`config.mk`:
```
export PLATFORM = ihp-sg13g2
export DESIGN_NAME = hex_cmd_parser
export DESIGN_NICKNAME = d
export VERILOG_FILES = /design/src/rtl/hex_cmd_pkg.sv /design/src/rtl/hex_nibble_decode.sv /design/src/rtl/hex_cmd_parser.sv
export SDC_FILE = /design/constraint.sdc
export NUM_CORES = 1
export LEC_CHECK = 0
export ABC_AREA = 1
export BUFFER_PORTS_ARGS = -buffer_cell sg13g2_buf_2
export CORE_ASPECT_RATIO = 1.1
export CORE_MARGIN = 30
export CORE_UTILIZATION = 50
export CTS_BUF_LIST = sg13g2_buf_8
export DETAILED_ROUTE_END_ITERATION = 8
export GPL_TIMING_DRIVEN = 0
export PLACE_DENSITY_LB_ADDON = 0.25
export SYNTH_ARGS = -nofsm -noshare
export SYNTH_HDL_FRONTEND = slang
export SYNTH_SLANG_ARGS = --single-unit
```
`constraint.sdc`:
```
create_clock -name CLK -period 2.3 [get_ports CLK]
set_input_delay 0.115 -clock CLK [delete_from_list [all_inputs] [get_ports CLK]]
set_output_delay 0.115 -clock CLK [all_outputs]
set_load 0.05 [all_outputs]
```
`src/rtl/hex_cmd_pkg.sv`:
```
// rtl/hex_cmd_pkg.sv - shared types and ASCII constants for hex command parsers
package hex_cmd_pkg;

    typedef enum logic [1:0] {
        IDLE   = 2'd0,
        DIGITS = 2'd1,
        RESP   = 2'd2
    } state_t;

    localparam logic [7:0] ASCII_0  = 8'h30;
    localparam logic [7:0] ASCII_9  = 8'h39;
    localparam logic [7:0] ASCII_UA = 8'h41;
    localparam logic [7:0] ASCII_UF = 8'h46;
    localparam logic [7:0] ASCII_LA = 8'h61;
    localparam logic [7:0] ASCII_LF = 8'h66;

    localparam logic [7:0] DEFAULT_ACK = 8'h4B;
    localparam logic [7:0] DEFAULT_NAK = 8'h3F;

endpackage

```
`src/rtl/hex_nibble_decode.sv`:
```
// rtl/hex_nibble_decode.sv - combinational ASCII hex digit to nibble decoder
//   i_byte      in  8  ASCII character
//   o_nibble    out 4  decoded value (0 when not a hex digit)
//   o_is_hex    out 1  high for '0'-'9', 'A'-'F', 'a'-'f'
module hex_nibble_decode
    import hex_cmd_pkg::*;
(
    input  logic [7:0] i_byte,
    output logic [3:0] o_nibble,
    output logic       o_is_hex
);

    logic [7:0] w_off;

    always_comb begin
        w_off    = 8'h00;
        o_is_hex = 1'b0;
        if (i_byte >= ASCII_0 && i_byte <= ASCII_9) begin
            w_off    = i_byte - ASCII_0;
            o_is_hex = 1'b1;
        end else if (i_byte >= ASCII_UA && i_byte <= ASCII_UF) begin
            w_off    = i_byte - ASCII_UA + 8'd10;
            o_is_hex = 1'b1;
        end else if (i_byte >= ASCII_LA && i_byte <= ASCII_LF) begin
            w_off    = i_byte - ASCII_LA + 8'd10;
            o_is_hex = 1'b1;
        end
        o_nibble = w_off[3:0];
    end

endmodule

```
`src/rtl/hex_cmd_parser.sv`:
```
// rtl/hex_cmd_parser.sv - UART byte stream parser for "<cmd><hex digits>" frames with ACK/NAK reply
//   Optional feature macro: CMD_TIMEOUT_EN (inter-character timeout inside a frame)
//   CLK          in  1          system clock
//   RST          in  1          asynchronous active-high reset
//   RX_DATA      in  8          received byte
//   RX_VALID     in  1          RX_DATA strobe
//   VALUE        out 4*NDIGITS  last decoded value
//   VALUE_VALID  out 1          pulse when VALUE updates
//   ERR          out 1          pulse on a bad or timed-out frame
//   TX_DATA      out 8          response byte
//   TX_START     out 1          transmit request pulse
//   TX_BUSY      in  1          transmitter busy
module hex_cmd_parser
    import hex_cmd_pkg::*;
#(
`ifdef CMD_TIMEOUT_EN
    parameter int         TIMEOUT_CYCLES = 12000,
`endif
    parameter logic [7:0] CMD_CHAR = 8'h53,
    parameter int         NDIGITS  = 3,
    parameter logic [7:0] ACK_CHAR = DEFAULT_ACK,
    parameter logic [7:0] NAK_CHAR = DEFAULT_NAK
) (
    input  logic                 CLK,
    input  logic                 RST,
    input  logic [7:0]           RX_DATA,
    input  logic                 RX_VALID,
    output logic [4*NDIGITS-1:0] VALUE,
    output logic                 VALUE_VALID,
    output logic                 ERR,
    output logic [7:0]           TX_DATA,
    output logic                 TX_START,
    input  logic                 TX_BUSY
);

    localparam int VW = 4 * NDIGITS;
    localparam int CW = $clog2(NDIGITS + 1);

    state_t          r_state, w_state_nxt;
    logic [VW-1:0]   r_shift, w_shift_nxt;
    logic [VW-1:0]   r_value, w_value_nxt;
    logic [CW-1:0]   r_count, w_count_nxt;
    logic [7:0]      r_resp, w_resp_nxt;
    logic [7:0]      r_tx_data, w_tx_data_nxt;
    logic            r_vv, w_vv_nxt;
    logic            r_err, w_err_nxt;
    logic            r_tx_start, w_tx_start_nxt;

    logic [3:0]      w_nibble;
    logic            w_is_hex;
    logic [VW+3:0]   w_ext;
    logic [VW-1:0]   w_shifted;
    logic            w_timeout;

    hex_nibble_decode u_decode (
        .i_byte   (RX_DATA),
        .o_nibble (w_nibble),
        .o_is_hex (w_is_hex)
    );

    // Append the new nibble at the LSB end; the oldest digit falls off the top.
    assign w_ext     = {r_shift, w_nibble};
    assign w_shifted = w_ext[VW-1:0];

`ifdef CMD_TIMEOUT_EN
    localparam int TW = $clog2(TIMEOUT_CYCLES);
    logic [TW-1:0] r_tmo, w_tmo_nxt;

    // Counts idle cycles inside DIGITS; any received byte restarts it, so a
    // byte landing on the terminal count wins over the timeout.
    assign w_timeout = (r_state == DIGITS) && !RX_VALID &&
                       (r_tmo == TW'(TIMEOUT_CYCLES - 1));

    always_comb begin
        w_tmo_nxt = '0;
        if (r_state == DIGITS && !RX_VALID && !w_timeout)
            w_tmo_nxt = r_tmo + TW'(1);
    end

    always_ff @(posedge CLK or posedge RST) begin
        if (RST) r_tmo <= '0;
        else     r_tmo <= w_tmo_nxt;
    end
`else
    assign w_timeout = 1'b0;
`endif

    always_comb begin
        w_state_nxt    = r_state;
        w_shift_nxt    = r_shift;
        w_count_nxt    = r_count;
        w_value_nxt    = r_value;
        w_resp_nxt     = r_resp;
        w_tx_data_nxt  = r_tx_data;
        w_vv_nxt       = 1'b0;
        w_err_nxt      = 1'b0;
        w_tx_start_nxt = 1'b0;
        case (r_state)
            IDLE: begin
                if (RX_VALID && RX_DATA == CMD_CHAR) begin
                    w_shift_nxt = '0;
                    w_count_nxt = '0;
                    w_state_nxt = DIGITS;
                end
            end
            DIGITS: begin
                if (RX_VALID) begin
                    if (RX_DATA == CMD_CHAR) begin
                        w_shift_nxt = '0;
                        w_count_nxt = '0;
                    end else if (w_is_hex) begin
                        if (r_count == CW'(NDIGITS - 1)) begin
                            w_value_nxt = w_shifted;
                            w_vv_nxt    = 1'b1;
                            w_resp_nxt  = ACK_CHAR;
                            w_shift_nxt = '0;
                            w_count_nxt = '0;
                            w_state_nxt = RESP;
                        end else begin
                            w_shift_nxt = w_shifted;
                            w_count_nxt = r_count + CW'(1);
                        end
                    end else begin
                        w_err_nxt   = 1'b1;
                        w_resp_nxt  = NAK_CHAR;
                        w_state_nxt = RESP;
                    end
                end else if (w_timeout) begin
                    w_err_nxt   = 1'b1;
                    w_resp_nxt  = NAK_CHAR;
                    w_state_nxt = RESP;
                end
            end
            RESP: begin
                // Bytes arriving here are dropped, including CMD_CHAR.
                if (!TX_BUSY) begin
                    w_tx_start_nxt = 1'b1;
                    w_tx_data_nxt  = r_resp;
                    w_state_nxt    = IDLE;
                end
            end
            default: w_state_nxt = IDLE;
        endcase
    end

    always_ff @(posedge CLK or posedge RST) begin
        if (RST) begin
            r_state    <= IDLE;
            r_shift    <= '0;
            r_value    <= '0;
            r_count    <= '0;
            r_resp     <= 8'h00;
            r_tx_data  <= 8'h00;
            r_vv       <= 1'b0;
            r_err      <= 1'b0;
            r_tx_start <= 1'b0;
        end else begin
            r_state    <= w_state_nxt;
            r_shift    <= w_shift_nxt;
            r_value    <= w_value_nxt;
            r_count    <= w_count_nxt;
            r_resp     <= w_resp_nxt;
            r_tx_data  <= w_tx_data_nxt;
            r_vv       <= w_vv_nxt;
            r_err      <= w_err_nxt;
            r_tx_start <= w_tx_start_nxt;
        end
    end

    assign VALUE       = r_value;
    assign VALUE_VALID = r_vv;
    assign ERR         = r_err;
    assign TX_DATA     = r_tx_data;
    assign TX_START    = r_tx_start;

endmodule
```
Word level (Yosys, flattened, before mapping)
Index checks and enable logic that the tools add are counted.
Widths: inputs -> output; s select.
{"block": "classes", "n_addsub": 6, "multipliers": 0, "n_div": 0, "n_lt_le_gt_ge": 6, "eq_ne": 11, "shifts": 0, "muxes": 40, "bitwise_logic": 2, "n_reduce_logical": 11}
{"op": "$mux 8", "n": 9}
{"op": "$mux 2", "n": 11}
{"op": "$ge 8x7->1 const B", "n": 2}
{"op": "$le 8x7->1 const B", "n": 2}
{"op": "$pmux 8 s2", "n": 1}
{"op": "$mux 1", "n": 14}
{"op": "$mux 4", "n": 3}
{"op": "$sub 4x1->4 const B", "n": 3}
{"op": "$ne 2x2->1 const B", "n": 5}
{"op": "$reduce_and 5->1", "n": 2}
{"op": "$add 4x4->4 const B", "n": 2}
{"op": "$eq 8x7->1 const B", "n": 1}
{"op": "$ge 8x6->1 const B", "n": 1}
{"op": "$le 8x6->1 const B", "n": 1}
{"op": "$reduce_and 4->1", "n": 2}
{"op": "$pmux 2 s3", "n": 1}
{"op": "$eq 2x2->1 const B", "n": 2}
{"op": "$logic_and 1x1->1", "n": 4}
{"op": "$pmux 2 s2", "n": 1}
{"op": "$ne 3x2->1 const B", "n": 1}
{"op": "$ne 3x3->1 const B", "n": 1}
{"op": "$add 2x1->2 const B", "n": 1}
{"op": "$eq 2x1->1 const B", "n": 1}
{"op": "$logic_not 2->1", "n": 1}
{"op": "3 further kinds", "n": 4}
{"block": "word_totals", "regBits": 43, "latch_bits": 0, "ram_bits": 0, "mem_bits_ro": 0, "input_bits": 12, "output_inout_bits": 23, "elab_cells": 85, "mem_count": 0}

Longest topological paths before layout
Gate-level depths: netlist (run 1).
{"block": "depth", "depth_word": 10, "depth_mapped": 10, "mapped_depth_nobuf": 10}

Cells and area by module
Synthesis (run 1) repeated with hierarchy kept, for this count alone.
{"block": "unflattened", "cells_unflattened": 202, "hier_area_um2": 3037.3}
{"mod": "hex_cmd_parser", "instances": 1, "cells_per_inst": 174, "area_per_inst_um2": 2759.7}
{"mod": "hex_nibble_decode", "instances": 1, "cells_per_inst": 28, "area_per_inst_um2": 277.6}

Worst setup path after synthesis (run 1)
Ideal clock, no wire load.
{"block": "synth_timing", "kind": "register to register", "startpoint": "reg r_state[0]", "endpoint": "reg r_value[3] (netlist: VALUE[3])", "setup_ns": 0.122, "t_arrival_ns": 0.854, "path_slack_ns": 1.324, "stages_incl_launch_ff": 11, "path_buffers": 1, "period_less_slack_ns": 0.976, "path_cell_list": "dfrbpq_1 inv_4 nor2_2 inv_2 nor2_2 inv_1 nor2_2 nand2_2 buf_8 nand2_1 o21ai_1"}
{"block": "synth_via", "elab_chain_len": 2}
{"item": "from (decl)", "line": "hex_cmd_parser.sv:39", "text": "state_t r_state, w_state_nxt;"}
{"item": "from (signal assigned)", "line": "hex_cmd_parser.sv:158", "text": "r_state <= w_state_nxt;"}
{"item": "$eq 2x1->1", "line": "hex_cmd_parser.sv:98", "text": "case (r_state)"}
{"item": "$reduce_and 5->1 (no source line)"}
{"item": "to (signal assigned)", "line": "hex_cmd_parser.sv:160", "text": "r_value <= w_value_nxt;"}
{"item": "to (decl)", "line": "hex_cmd_parser.sv:41", "text": "logic [VW-1:0] r_value, w_value_nxt;"}
No other way between the ends.
A chain may end at the register's enable or synchronous reset.

Worst setup path after layout (run 1)
{"block": "layout_timing", "startpoint": "reg r_state[0]", "endpoint": "reg r_value[2] (netlist: VALUE[2])"}
Same word-level chain as after synthesis.

==> results by group, run 1 <==
CTS
  – Clock latency on the worst-skew pair: 0.16 ns
  – Sinks on the clock net: 33
  – Number of buffers created by CTS: 9
  – Hold-fix buffer count after cts: 0
  – Total of cells resized after clock tree synthesis: 0
  – CTS tree: done
  – Post-CTS Repair Setup Buffers: 0
  – Clock-pin transition on the worst setup and hold timing paths: 0.03 ns
  – Cell at the root of the clock tree: buf_8
  – Max H-tree Level: 3
  – Maximum clock insertion buffer count: 2

STA
  – Unrepaired setup endpoints after global routing: false
  – Setup Total Neg Slack: 0 ns
  – Max Fclk: 753 MHz
  – Setup clock skew after layout: 0.00199 ns
  – Final worst path period share: 57.7%
  – Final min period: 1.33 ns
  – Final worst hold slack: 0.178 ns
  – Rel. slew slack: 90.5%
  – Worst-margin pin slew: 0.238 ns
  – Final number of hold-violating endpoints: 0
  – Fin. max-slew vios: 0
  – Finish-stage setup viols: 0
  – Max-fanout violation count: 0

Layout
  – Post-synthesis to final-layout area growth: 20.7%
  – Most common cell after layout, fill and taps aside: nand2_1
  – Final Non-Filler Cells: 267
  – Commonest non-fill, non-tap cells in the layout: nand2_1, inv_1, buf_2, dfrbpq_1, o21ai_1
  – Utilization of the core after routing: 62.4%
  – Nets: 274
  – Antenna Cells: 0
  – Fraction of final layout cells with drive strength greater than 1: 22.8%

Yosys
  – Most area-hungry cell type in the Yosys netlist: dfrbpq_1
  – Area of the mapped netlist: 3010 um^2
  – Seq/Total Area, Yosys: 53.6%
  – Yosys warns: 1
  – Gate count of the mapped netlist: 208
  – Leading post-synthesis cells by cell area: dfrbpq_1, nand2_1, o21ai_1
  – Syn_area_per_cell: 14.5 um^2
  – Share of the synthesized area in the top cell type: 53.6%
  – Flip-flop and latch count after synthesis: 33
  – Synthesized netlist net count: 220
  – Prevailing post-synth register cell: dfrbpq_1
  – Distinct cell type count after synthesis: 22

Power
  – Power spent charging and discharging nets: 507 uW
  – Reg power frac: 51.1%
  – IR drop worst, VDD: 0.00287 V
  – Power density over the cells: 506 nW/um^2
  – Total leakage power: 158 nW
  – Total power of the final layout: 1.84 mW
  – Combinational cell fraction of total power: 24.1%
  – Int Pwr: 1.33 mW
  – Switching power as a share of total power: 27.6%
  – Clock power frac: 24.8%

GRT
  – Most Used Layer, Global Route: Metal2
  – Initial antenna violation count: 0
  – Remaining Overflow, GRT: 0
  – Metal3 Use GR: 6.16%
  – Overall global routing resource usage: 4.09%
  – Global routing usage on Metal2: 10.7%
  – Via count of the first global-routing pass: 1454
  – First-pass GRT wire length: 8650 um
  – Pin count of the biggest net entering global routing: 9
  – Metal4 usage: 0%

Die
  – Core Rows: 21
  – Core region area: 5830 um^2
  – Number of top-level design ports: 35
  – Initial core utilization: 51.7%
  – Width of the die: 134 um
  – N_taps: 0
  – Die height: 141 um
  – Die Footprint: 19000 um^2

Worst hold path
  – Hold Path Depth: 3
  – Hold path endpoint: r_state[1]
  – Min-Delay Path Class: primary input to register
  – Start point of the worst hold path: TX_BUSY

Worst setup path
  – Max FO, Critical Path: 8
  – Reg2Reg Depth: 10
  – Crit path capture type: register
  – Reg-to-Reg Start: r_state[0]
  – Reg-to-reg critical path endpoint: VALUE[2]
  – Required time of the critical path: 2.32 ns
  – Worst Setup Start Kind: register
  – Startpoint-to-endpoint class of the critical path: register to register
  – Flop2flop setup slack: 0.97 ns
  – Data arrival at the endpoint of the critical path: 1.35 ns

Flow run
  – Max-cap violations: 0

Drt
  – Wire length after detailed routing: 5330 um
  – Number of search-and-repair iterations in the first detailed-routing pass: 4
  – Detailed-route vias per instance: 5.19
  – Antenna viol nets, final: 0
  – Detailed-route via count: 1385
  – DRC violations left: 0
  – Initial DRC Count: 53
  – Routed length per instance: 20.0 um

Placement
  – Global placer's final weighted congestion: 0.490
  – Total placed cells including tap cells: 251
  – Number of port buffers: 33
  – Dpl hpwl: 4300 um

Run status
  – Status: complete, no violations
## Yosys cell counts, types with 2 or more instances
library cell   n
nor2_2         5
inv_2          3
a21oi_1        5
nand2_1       58
buf_1          6
o21ai_1       20
inv_1         30
nor2b_1        2
dfrbpq_1      33
nor2_1        11
and2_1         2
nand3_1       17
buf_8          2
nand2_2        6
## metrics by stage
step                      area, um^2  setup WS (ns)
after CTS                       3640          0.955
after global placement          3310           1.13
final                           3640          0.972
after global routing            3640          0.838
after floorplan                 3010           1.32
after detailed placement        3390          0.990
## critical path, stage by stage, from the launching register on
cell      delay, ns
dfrbpq_1       0.21
inv_4          0.04
nor2_2         0.08
inv_2          0.06
nor2_2         0.05
inv_1          0.07
nor2_2         0.09
nand2_2        0.16
buf_8          0.12
buf_1          0.16
o21ai_1        0.13
## kinds of logic (layout without fill, tap and decap cells)
| kind of cell | Yosys count | count (layout) | synth area share [%] |
|---|---|---|---|
| AO/OA/AOI/OAI | 25 | 25 | 7.53 |
| buffers and inverters | 44 | 103 | 10.3 |
| flip-flops | 33 | 33 | 53.6 |
| other | 1 | 1 | 0.241 |
| AND/OR/NAND/NOR | 105 | 105 | 28.3 |
## state kept, by name, summed over array words and instances (netlist names)
register     count
TX_START         1
TX_DATA          3
r_resp           3
ERR              1
VALUE           12
r_count          2
VALUE_VALID      1
r_shift          8
r_state          2
## area by class of cell
cell class / count / area, um^2
clock buffer: 9 / 212
buffer: 10 / 114
sequential: 33 / 1620
timing repair buffer: 43 / 372
tie: 1 / 7.26
fill: 303 / 2190
multi-input combinational: 130 / 1080
inverter: 34 / 196
clock inverter: 7 / 38.1
## layer usage
metal	vias up	part of all wire, %	wire, um
Metal2	600	58	3080
Metal1	775	-	-
Metal5	-	0	0
Metal4	0	0.51	27
Metal3	10	42	2230
## power groups by stage
stage	Clock [mW]	Sequential (mW)	Combinational, mW
2_1_floorplan	0	1.01	0.252
3_3_place_gp	0	0.945	0.429
3_5_place_dp	0	0.947	0.447
4_1_cts	0.463	0.941	0.450
5_1_grt	0.483	0.948	0.492
6_report	0.457	0.940	0.442
## how the worst max path moves through the flow
stage,start,endpoint,slack (ns),cells after the start
after global routing,r_state[0],VALUE[2],0.84,10
after global placement,RST,VALUE[1],1.13,2
final,r_state[0],VALUE[2],0.97,10
after floorplan,r_state[0],VALUE[3],1.32,10
after CTS,r_state[0],VALUE[2],0.95,10
after detailed placement,RX_DATA[2],VALUE[3],0.99,10
(Power assumes the default switching activity.)
==> inputs of run 2 (changes only) <==
==> constraint.sdc (replaced) <==
create_clock -name CLK -period 1.2 [get_ports CLK]
set_input_delay 0.06 -clock CLK [delete_from_list [all_inputs] [get_ports CLK]]
set_output_delay 0.06 -clock CLK [all_outputs]
set_load 0.05 [all_outputs]
==> results by group, run 2 (synthesis gave the netlist of run 1 again) <==
Layout
  – Filler Cell Count: 298 (-1.7%)
  – Fraction of final layout cells with drive strength greater than 1: 24.4% (+1.5 points)
  – Commonest non-fill, non-tap cells in the layout: nand2_1, inv_1, buf_2, dfrbpq_1
  – Utilization of the core after routing: 64.1% (+1.7 points)
  – Nets: 282 (+2.9%)
  – Antenna Cells: 0 (unchanged)
  – Final Cell Area: 3730 um^2 (+2.7%)
  – Area taken by multi-input logic gates: 1080 um^2 (unchanged)
  – FF/Latch Area: 1620 um^2 (+0.11%)
  – Most common cell after layout, fill and taps aside: nand2_1
  – Post-synthesis to final-layout area growth: 23.9%
  – Max FFs per register: 12 (unchanged)

CTS
  – Clock-pin transition on the worst setup and hold timing paths: 0.03 ns (about the same)
  – CTS tree: done
  – Hold-fix buffer count after cts: 0 (unchanged)
  – Maximum clock insertion buffer count: 2 (unchanged)
  – Cell at the root of the clock tree: buf_8
  – Max H-tree Level: 3 (unchanged)
  – Clock latency on the worst-skew pair: 0.16 ns (about the same)
  – Number of buffers created by CTS: 9 (unchanged)
  – Sinks on the clock net: 33 (unchanged)

Power
  – Total leakage power: 154 nW (-2.7%)
  – Combinational cell fraction of total power: 24.5% (+0.4 points)
  – Clock power frac: 24.7% (about the same)
  – Reg power frac: 50.8% (-0.3 points)
  – IR drop worst, VDD: 0.00552 V (+92%)
  – Power spent charging and discharging nets: 980 uW (+93%)
  – Power density over the cells: 951 nW/um^2 (+88%)
  – Switching power as a share of total power: 27.6% (+0.044 points)
  – Int Pwr: 2.57 mW (+93%)

Die
  – Initial core utilization: 51.7% (unchanged)
  – Width of the die: 134 um (unchanged)
  – Core Rows: 21 (unchanged)
  – Number of top-level design ports: 35 (unchanged)
  – N_taps: 0 (unchanged)
  – Die Footprint: 19000 um^2 (unchanged)
  – Die height: 141 um (unchanged)
  – Core region area: 5830 um^2 (unchanged)

Worst setup path
  – Crit path capture type: register
  – Max FO, Critical Path: 8 (unchanged)
  – Cell with the biggest individual delay on the critical path: dfrbpq_2
  – Data arrival at the endpoint of the critical path: 1.14 ns (-0.21 ns)
  – Worst Setup Start Kind: register
  – Largest stage delay on the critical path: 0.20 ns (about the same)
  – Startpoint-to-endpoint class of the critical path: register to register
  – Cell seen most often among critical-path stages: nor2_2
  – Required time of the critical path: 1.23 ns (-1.09 ns)
  – Cell family contributing the most delay on the critical path: buffers and inverters
  – Worst path cell trace: inv_4 > nor2_2 > inv_2 > nor2_2 > inv_2 > nor2_2 > nand2_2 > buf_8 > buf_8 > o21ai_1
  – Crit path buf inv count: 5 (unchanged)

Placement
  – Dpl hpwl: 4300 um (unchanged)
  – Global placer's final weighted congestion: 0.490 (unchanged)
  – Pre-CTS setup slack: -0.0934 ns (-1.08 ns)
  – Area post-placement: 3390 um^2 (unchanged)
  – Number of port buffers: 33 (unchanged)

Run status
  – Status: complete, no violations

GRT
  – Via count of the first global-routing pass: 1471 (+1.2%)
  – Remaining Overflow, GRT: 0 (unchanged)
  – First-pass GRT wire length: 8750 um (+1.2%)
  – Overall global routing resource usage: 4.14% (+0.053 points)
  – Initial antenna violation count: 0 (unchanged)
  – Pin count of the biggest net entering global routing: 9 (unchanged)

STA
  – Finish-stage setup viols: 0 (unchanged)
  – Unrepaired setup endpoints after global routing: false
  – Final worst path period share: 92.8% (+35 points)
  – Final min period: 1.11 ns (-0.214 ns)
  – Max Fclk: 898 MHz (+19%)
  – Setup clock skew after layout: 0.00232 ns (+0.000330 ns)
  – Rel. slew slack: 90.8% (+0.27 points)
  – Fin. max-slew vios: 0 (unchanged)
  – Worst-margin pin slew: 0.231 ns (-0.00684 ns)
  – Slack of the critical path: 0.0867 ns (-0.886 ns)
  – Final worst hold slack: 0.125 ns (-0.0526 ns)
  – Max-fanout violation count: 0 (unchanged)
  – Final number of hold-violating endpoints: 0 (unchanged)

Flow run
  – Max-cap violations: 0 (unchanged)

Drt
  – Number of search-and-repair iterations in the first detailed-routing pass: 4 (unchanged)
  – Routed length per instance: 19.8 um (-0.58%)
  – Antenna viol nets, final: 0 (unchanged)
  – Wire length after detailed routing: 5460 um (+2.4%)
  – Detailed-route vias per instance: 5.11 (-1.5%)
  – Detailed-route via count: 1405 (+1.4%)
  – DRC violations left: 0 (unchanged)
  – Initial DRC Count: 34 (-36%)

Worst hold path
  – Min-Delay Path Class: primary input to register
run 2: layout make-up:
cell class	instances	area share [%]
plain buffers	10	3.06
repair buffers	51	12.5
inverters	34	5.30
multi-input cells	130	28.9
clock inverters	7	1.02
tie cells	1	0.194
flip-flops and latches	33	43.3
clock buffers	9	5.69
run 2: what timing repair did:
action | CTS | global route
pin swaps | 1 | 7
setup buffers | 3 | 5
setup endpoints to repair | 11 | 19
resized for setup | 4 | 6
run 2: path summary, 6_finish.rpt:
kind	start	to	slack, ns	cells after the start
worst max-delay path	r_state[0]	VALUE[2]	0.09	10
worst min-delay path	TX_BUSY	r_state[1]	0.13	3
worst max register to register	r_state[0]	VALUE[2]	0.09	10
worst min register to register	VALUE[11]	VALUE[11]	0.28	2
max in group asynchronous	RST	r_count[0]	0.40	5
min in group asynchronous	RST	r_shift[7]	0.25	3
run 2: tightest hold or removal path, delay by kind of cell:
kind	cells	cell delay [ns]
and+or+nand+nor	2	0.13
buffers and inverters	1	0.06
run 2: power by group through the flow:
| stage | sequential, mW | combinational, mW | clock, mW |
|---|---|---|---|
| final | 1.80 | 0.871 | 0.876 |
| after global routing | 1.82 | 0.966 | 0.926 |
| after CTS | 1.81 | 0.863 | 0.888 |
| after detailed placement | 1.82 | 0.857 | 0 |
| after global placement | 1.81 | 0.822 | 0 |
| after floorplan | 1.93 | 0.482 | 0 |
run 2: per-stage QoR:
step	power [mW]	TNS (ns)	cells
after floorplan	2.41	0	208
after global placement	2.63	0	241
after detailed placement	2.67	-0.841	251
after CTS	3.56	0	270
after global routing	3.71	0	275
final	3.55	0	275
run 2: metal layers:
layer / GRT usage, % / wire, um
Metal3: 6.26 / 2220
Metal5: 0 / 0
Metal2: 10.8 / 3210
Metal4: 0 / 36
==> inputs of run 3 (changes only) <==
--- a/config.mk
+++ b/config.mk
@@ -14,6 +14,7 @@
 export DETAILED_ROUTE_END_ITERATION = 8
 export GPL_TIMING_DRIVEN = 0
 export PLACE_DENSITY_LB_ADDON = 0.25
+export SETUP_SLACK_MARGIN = 0.4
 export SYNTH_ARGS = -nofsm -noshare
 export SYNTH_HDL_FRONTEND = slang
 export SYNTH_SLANG_ARGS = --single-unit
==> results by group, run 3 (synthesis gave the netlist of run 1 again) <==
CTS
  – CTS tree: done
  – Sinks on the clock net: 33 (unchanged)
  – Cell at the root of the clock tree: buf_8
  – Clock-pin transition on the worst setup and hold timing paths: 0.03 ns (about the same)
  – Max H-tree Level: 3 (unchanged)
  – Clock latency on the worst-skew pair: 0.17 ns (about the same)
  – Maximum clock insertion buffer count: 2 (unchanged)
  – Number of buffers created by CTS: 9 (unchanged)

GRT
  – Initial antenna violation count: 0 (unchanged)
  – Pin count of the biggest net entering global routing: 9 (unchanged)
  – Via count of the first global-routing pass: 1541 (+4.8%)
  – Overall global routing resource usage: 4.48% (+0.34 points)
  – First-pass GRT wire length: 9400 um (+7.5%)
  – Remaining Overflow, GRT: 0 (unchanged)

Worst setup path
  – Reg-to-Reg Start: r_state[0]
  – Cell with the biggest individual delay on the critical path: dfrbpq_2
  – Largest stage delay on the critical path: 0.19 ns (about the same)
  – Max FO, Critical Path: 4 (-4)
  – Crit path capture type: register
  – Data arrival at the endpoint of the critical path: 1.08 ns (-0.06 ns)
  – Required time of the critical path: 1.25 ns (+0.02 ns)
  – Worst path cell trace: inv_4 > nor2_2 > inv_2 > buf_1 > buf_1 > buf_2 > buf_1 > buf_1 > nor4_2 > nand3_1 > nand2_1
  – Startpoint-to-endpoint class of the critical path: register to register
  – Worst Setup Start Kind: register
  – Cell seen most often among critical-path stages: buf_1
  – Startpoint of the most critical setup path: r_state[0]

STA
  – Slack of the critical path: 0.165 ns (+0.0786 ns)
  – Worst-margin pin slew: 0.229 ns (-0.00162 ns)
  – Final number of hold-violating endpoints: 0 (unchanged)
  – Fin. max-slew vios: 0 (unchanged)
  – Final worst hold slack: 0.176 ns (+0.0504 ns)
  – Finish-stage setup viols: 0 (unchanged)
  – Max Fclk: 966 MHz (+7.6%)
  – Rel. slew slack: 90.9% (about the same)
  – Final worst path period share: 86.2% (-6.5 points)
  – Unrepaired setup endpoints after global routing: true
  – Final min period: 1.03 ns (-0.0786 ns)
  – Max-fanout violation count: 0 (unchanged)
  – Setup Total Neg Slack: 0 ns (unchanged)
  – Setup clock skew after layout: 0.00257 ns (+0.000250 ns)

Die
  – Number of top-level design ports: 35 (unchanged)
  – Core Rows: 21 (unchanged)
  – N_taps: 0 (unchanged)
  – Die height: 141 um (unchanged)
  – Core region area: 5830 um^2 (unchanged)
  – Initial core utilization: 51.7% (unchanged)
  – Width of the die: 134 um (unchanged)
  – Die Footprint: 19000 um^2 (unchanged)

Power
  – Total leakage power: 137 nW (-11%)
  – IR drop worst, VDD: 0.00721 V (+31%)
  – Total power of the final layout: 3.83 mW (+8.0%)
  – Power density over the cells: 926 nW/um^2 (-2.6%)

Drt
  – Routed length on Metal4: 190 um (+430%)
  – Wire length the detailed router placed on Metal2: 3490 um (+8.7%)
  – Metal3 wire length: 2560 um (+16%)
  – DR top layer: Metal4
  – DRC violations left: 0 (unchanged)
  – Number of search-and-repair iterations in the first detailed-routing pass: 4 (unchanged)
  – Antenna viol nets, final: 0 (unchanged)
  – Wire length after detailed routing: 6240 um (+14%)
  – Routed length per instance: 21.1 um (+6.2%)
  – Initial DRC Count: 86 (+150%)
  – Detailed-route vias per instance: 5.19 (+1.5%)
  – Detailed-route via count: 1535 (+9.3%)

Placement
  – Total placed cells including tap cells: 251 (unchanged)
  – Pre-CTS setup slack: -0.0796 ns (+0.0138 ns)
  – Number of port buffers: 33 (unchanged)
  – Global placer's final weighted congestion: 0.491 (+0.18%)
  – Area post-placement: 3410 um^2 (+0.64%)
  – Dpl hpwl: 4200 um (-2.4%)

Layout
  – Final Cell Area: 4140 um^2 (+11%)
  – Max FFs per register: 12 (unchanged)
  – Most common cell after layout, fill and taps aside: nand2_1
  – Fraction of final layout cells with drive strength greater than 1: 35.8% (+11 points)
  – Nets: 303 (+7.4%)
  – Final Non-Filler Cells: 296 (+7.6%)
  – Post-synthesis to final-layout area growth: 37.3%
  – Commonest non-fill, non-tap cells in the layout: nand2_1, buf_2, inv_1, dfrbpq_1, buf_1
  – Utilization of the core after routing: 71.0% (+6.9 points)
  – Antenna Cells: 0 (unchanged)

Run status
  – Status: complete, no violations

Flow run
  – Max-cap violations: 0 (unchanged)

Worst hold path
  – Min-Delay Path Class: primary input to register
  – Start point of the worst hold path: TX_BUSY
run 3: changes by cell type in the layout (fill, tap and decap cells not counted), sizes merged:
cell,delta
buf,+21
run 3: worst paths after layout:
check	slack (ns)	to	depth (start not counted)
setup reg to reg	0.17	r_count[1]	11
setup / recovery	0.17	r_count[1]	11
hold reg to reg	0.28	VALUE[9]	2
min in group asynchronous	0.25	r_shift[4]	3
max in group asynchronous	0.48	VALUE[6]	5
hold / removal	0.18	r_state[1]	4
run 3: where the power goes:
part | switching [mW] | total (mW) | internal, mW
clock network | 0.315 | 0.882 | 0.567
logic | 0.702 | 1.14 | 0.435
registers | 0.0756 | 1.81 | 1.74
total | 1.09 | 3.83 | 2.74
run 3: cell type report:
cell class | instances | area, um^2
multi-input cells | 130 | 1160
fillers | 272 | 1690
clock inverters | 7 | 38.1
tie cells | 1 | 7.26
plain buffers | 10 | 129
repair buffers | 72 | 758
inverters | 34 | 209
flip-flops and latches | 33 | 1620
clock buffers | 9 | 212
run 3: worst max-delay path: cells and delay by family (launching register included):
kind,cells,cell delay [ns]
flip-flops,1,0.19
buffers and inverters,7,0.41
AND/OR/NAND/NOR,4,0.30
run 3: layer usage:
layer	vias to the layer above	GRT usage, %
Metal2	671	11.4
Metal5	-	0
Metal3	31	6.95
Metal1	833	-
Metal4	0	0.0971
run 3: what timing repair did:
action                     in CTS  in global routing
hold buffers                    0                  0
gates resized for setup        32                 22
pin swaps                      12                 12
setup buffers                  22                  7
setup endpoints to repair      34                 29
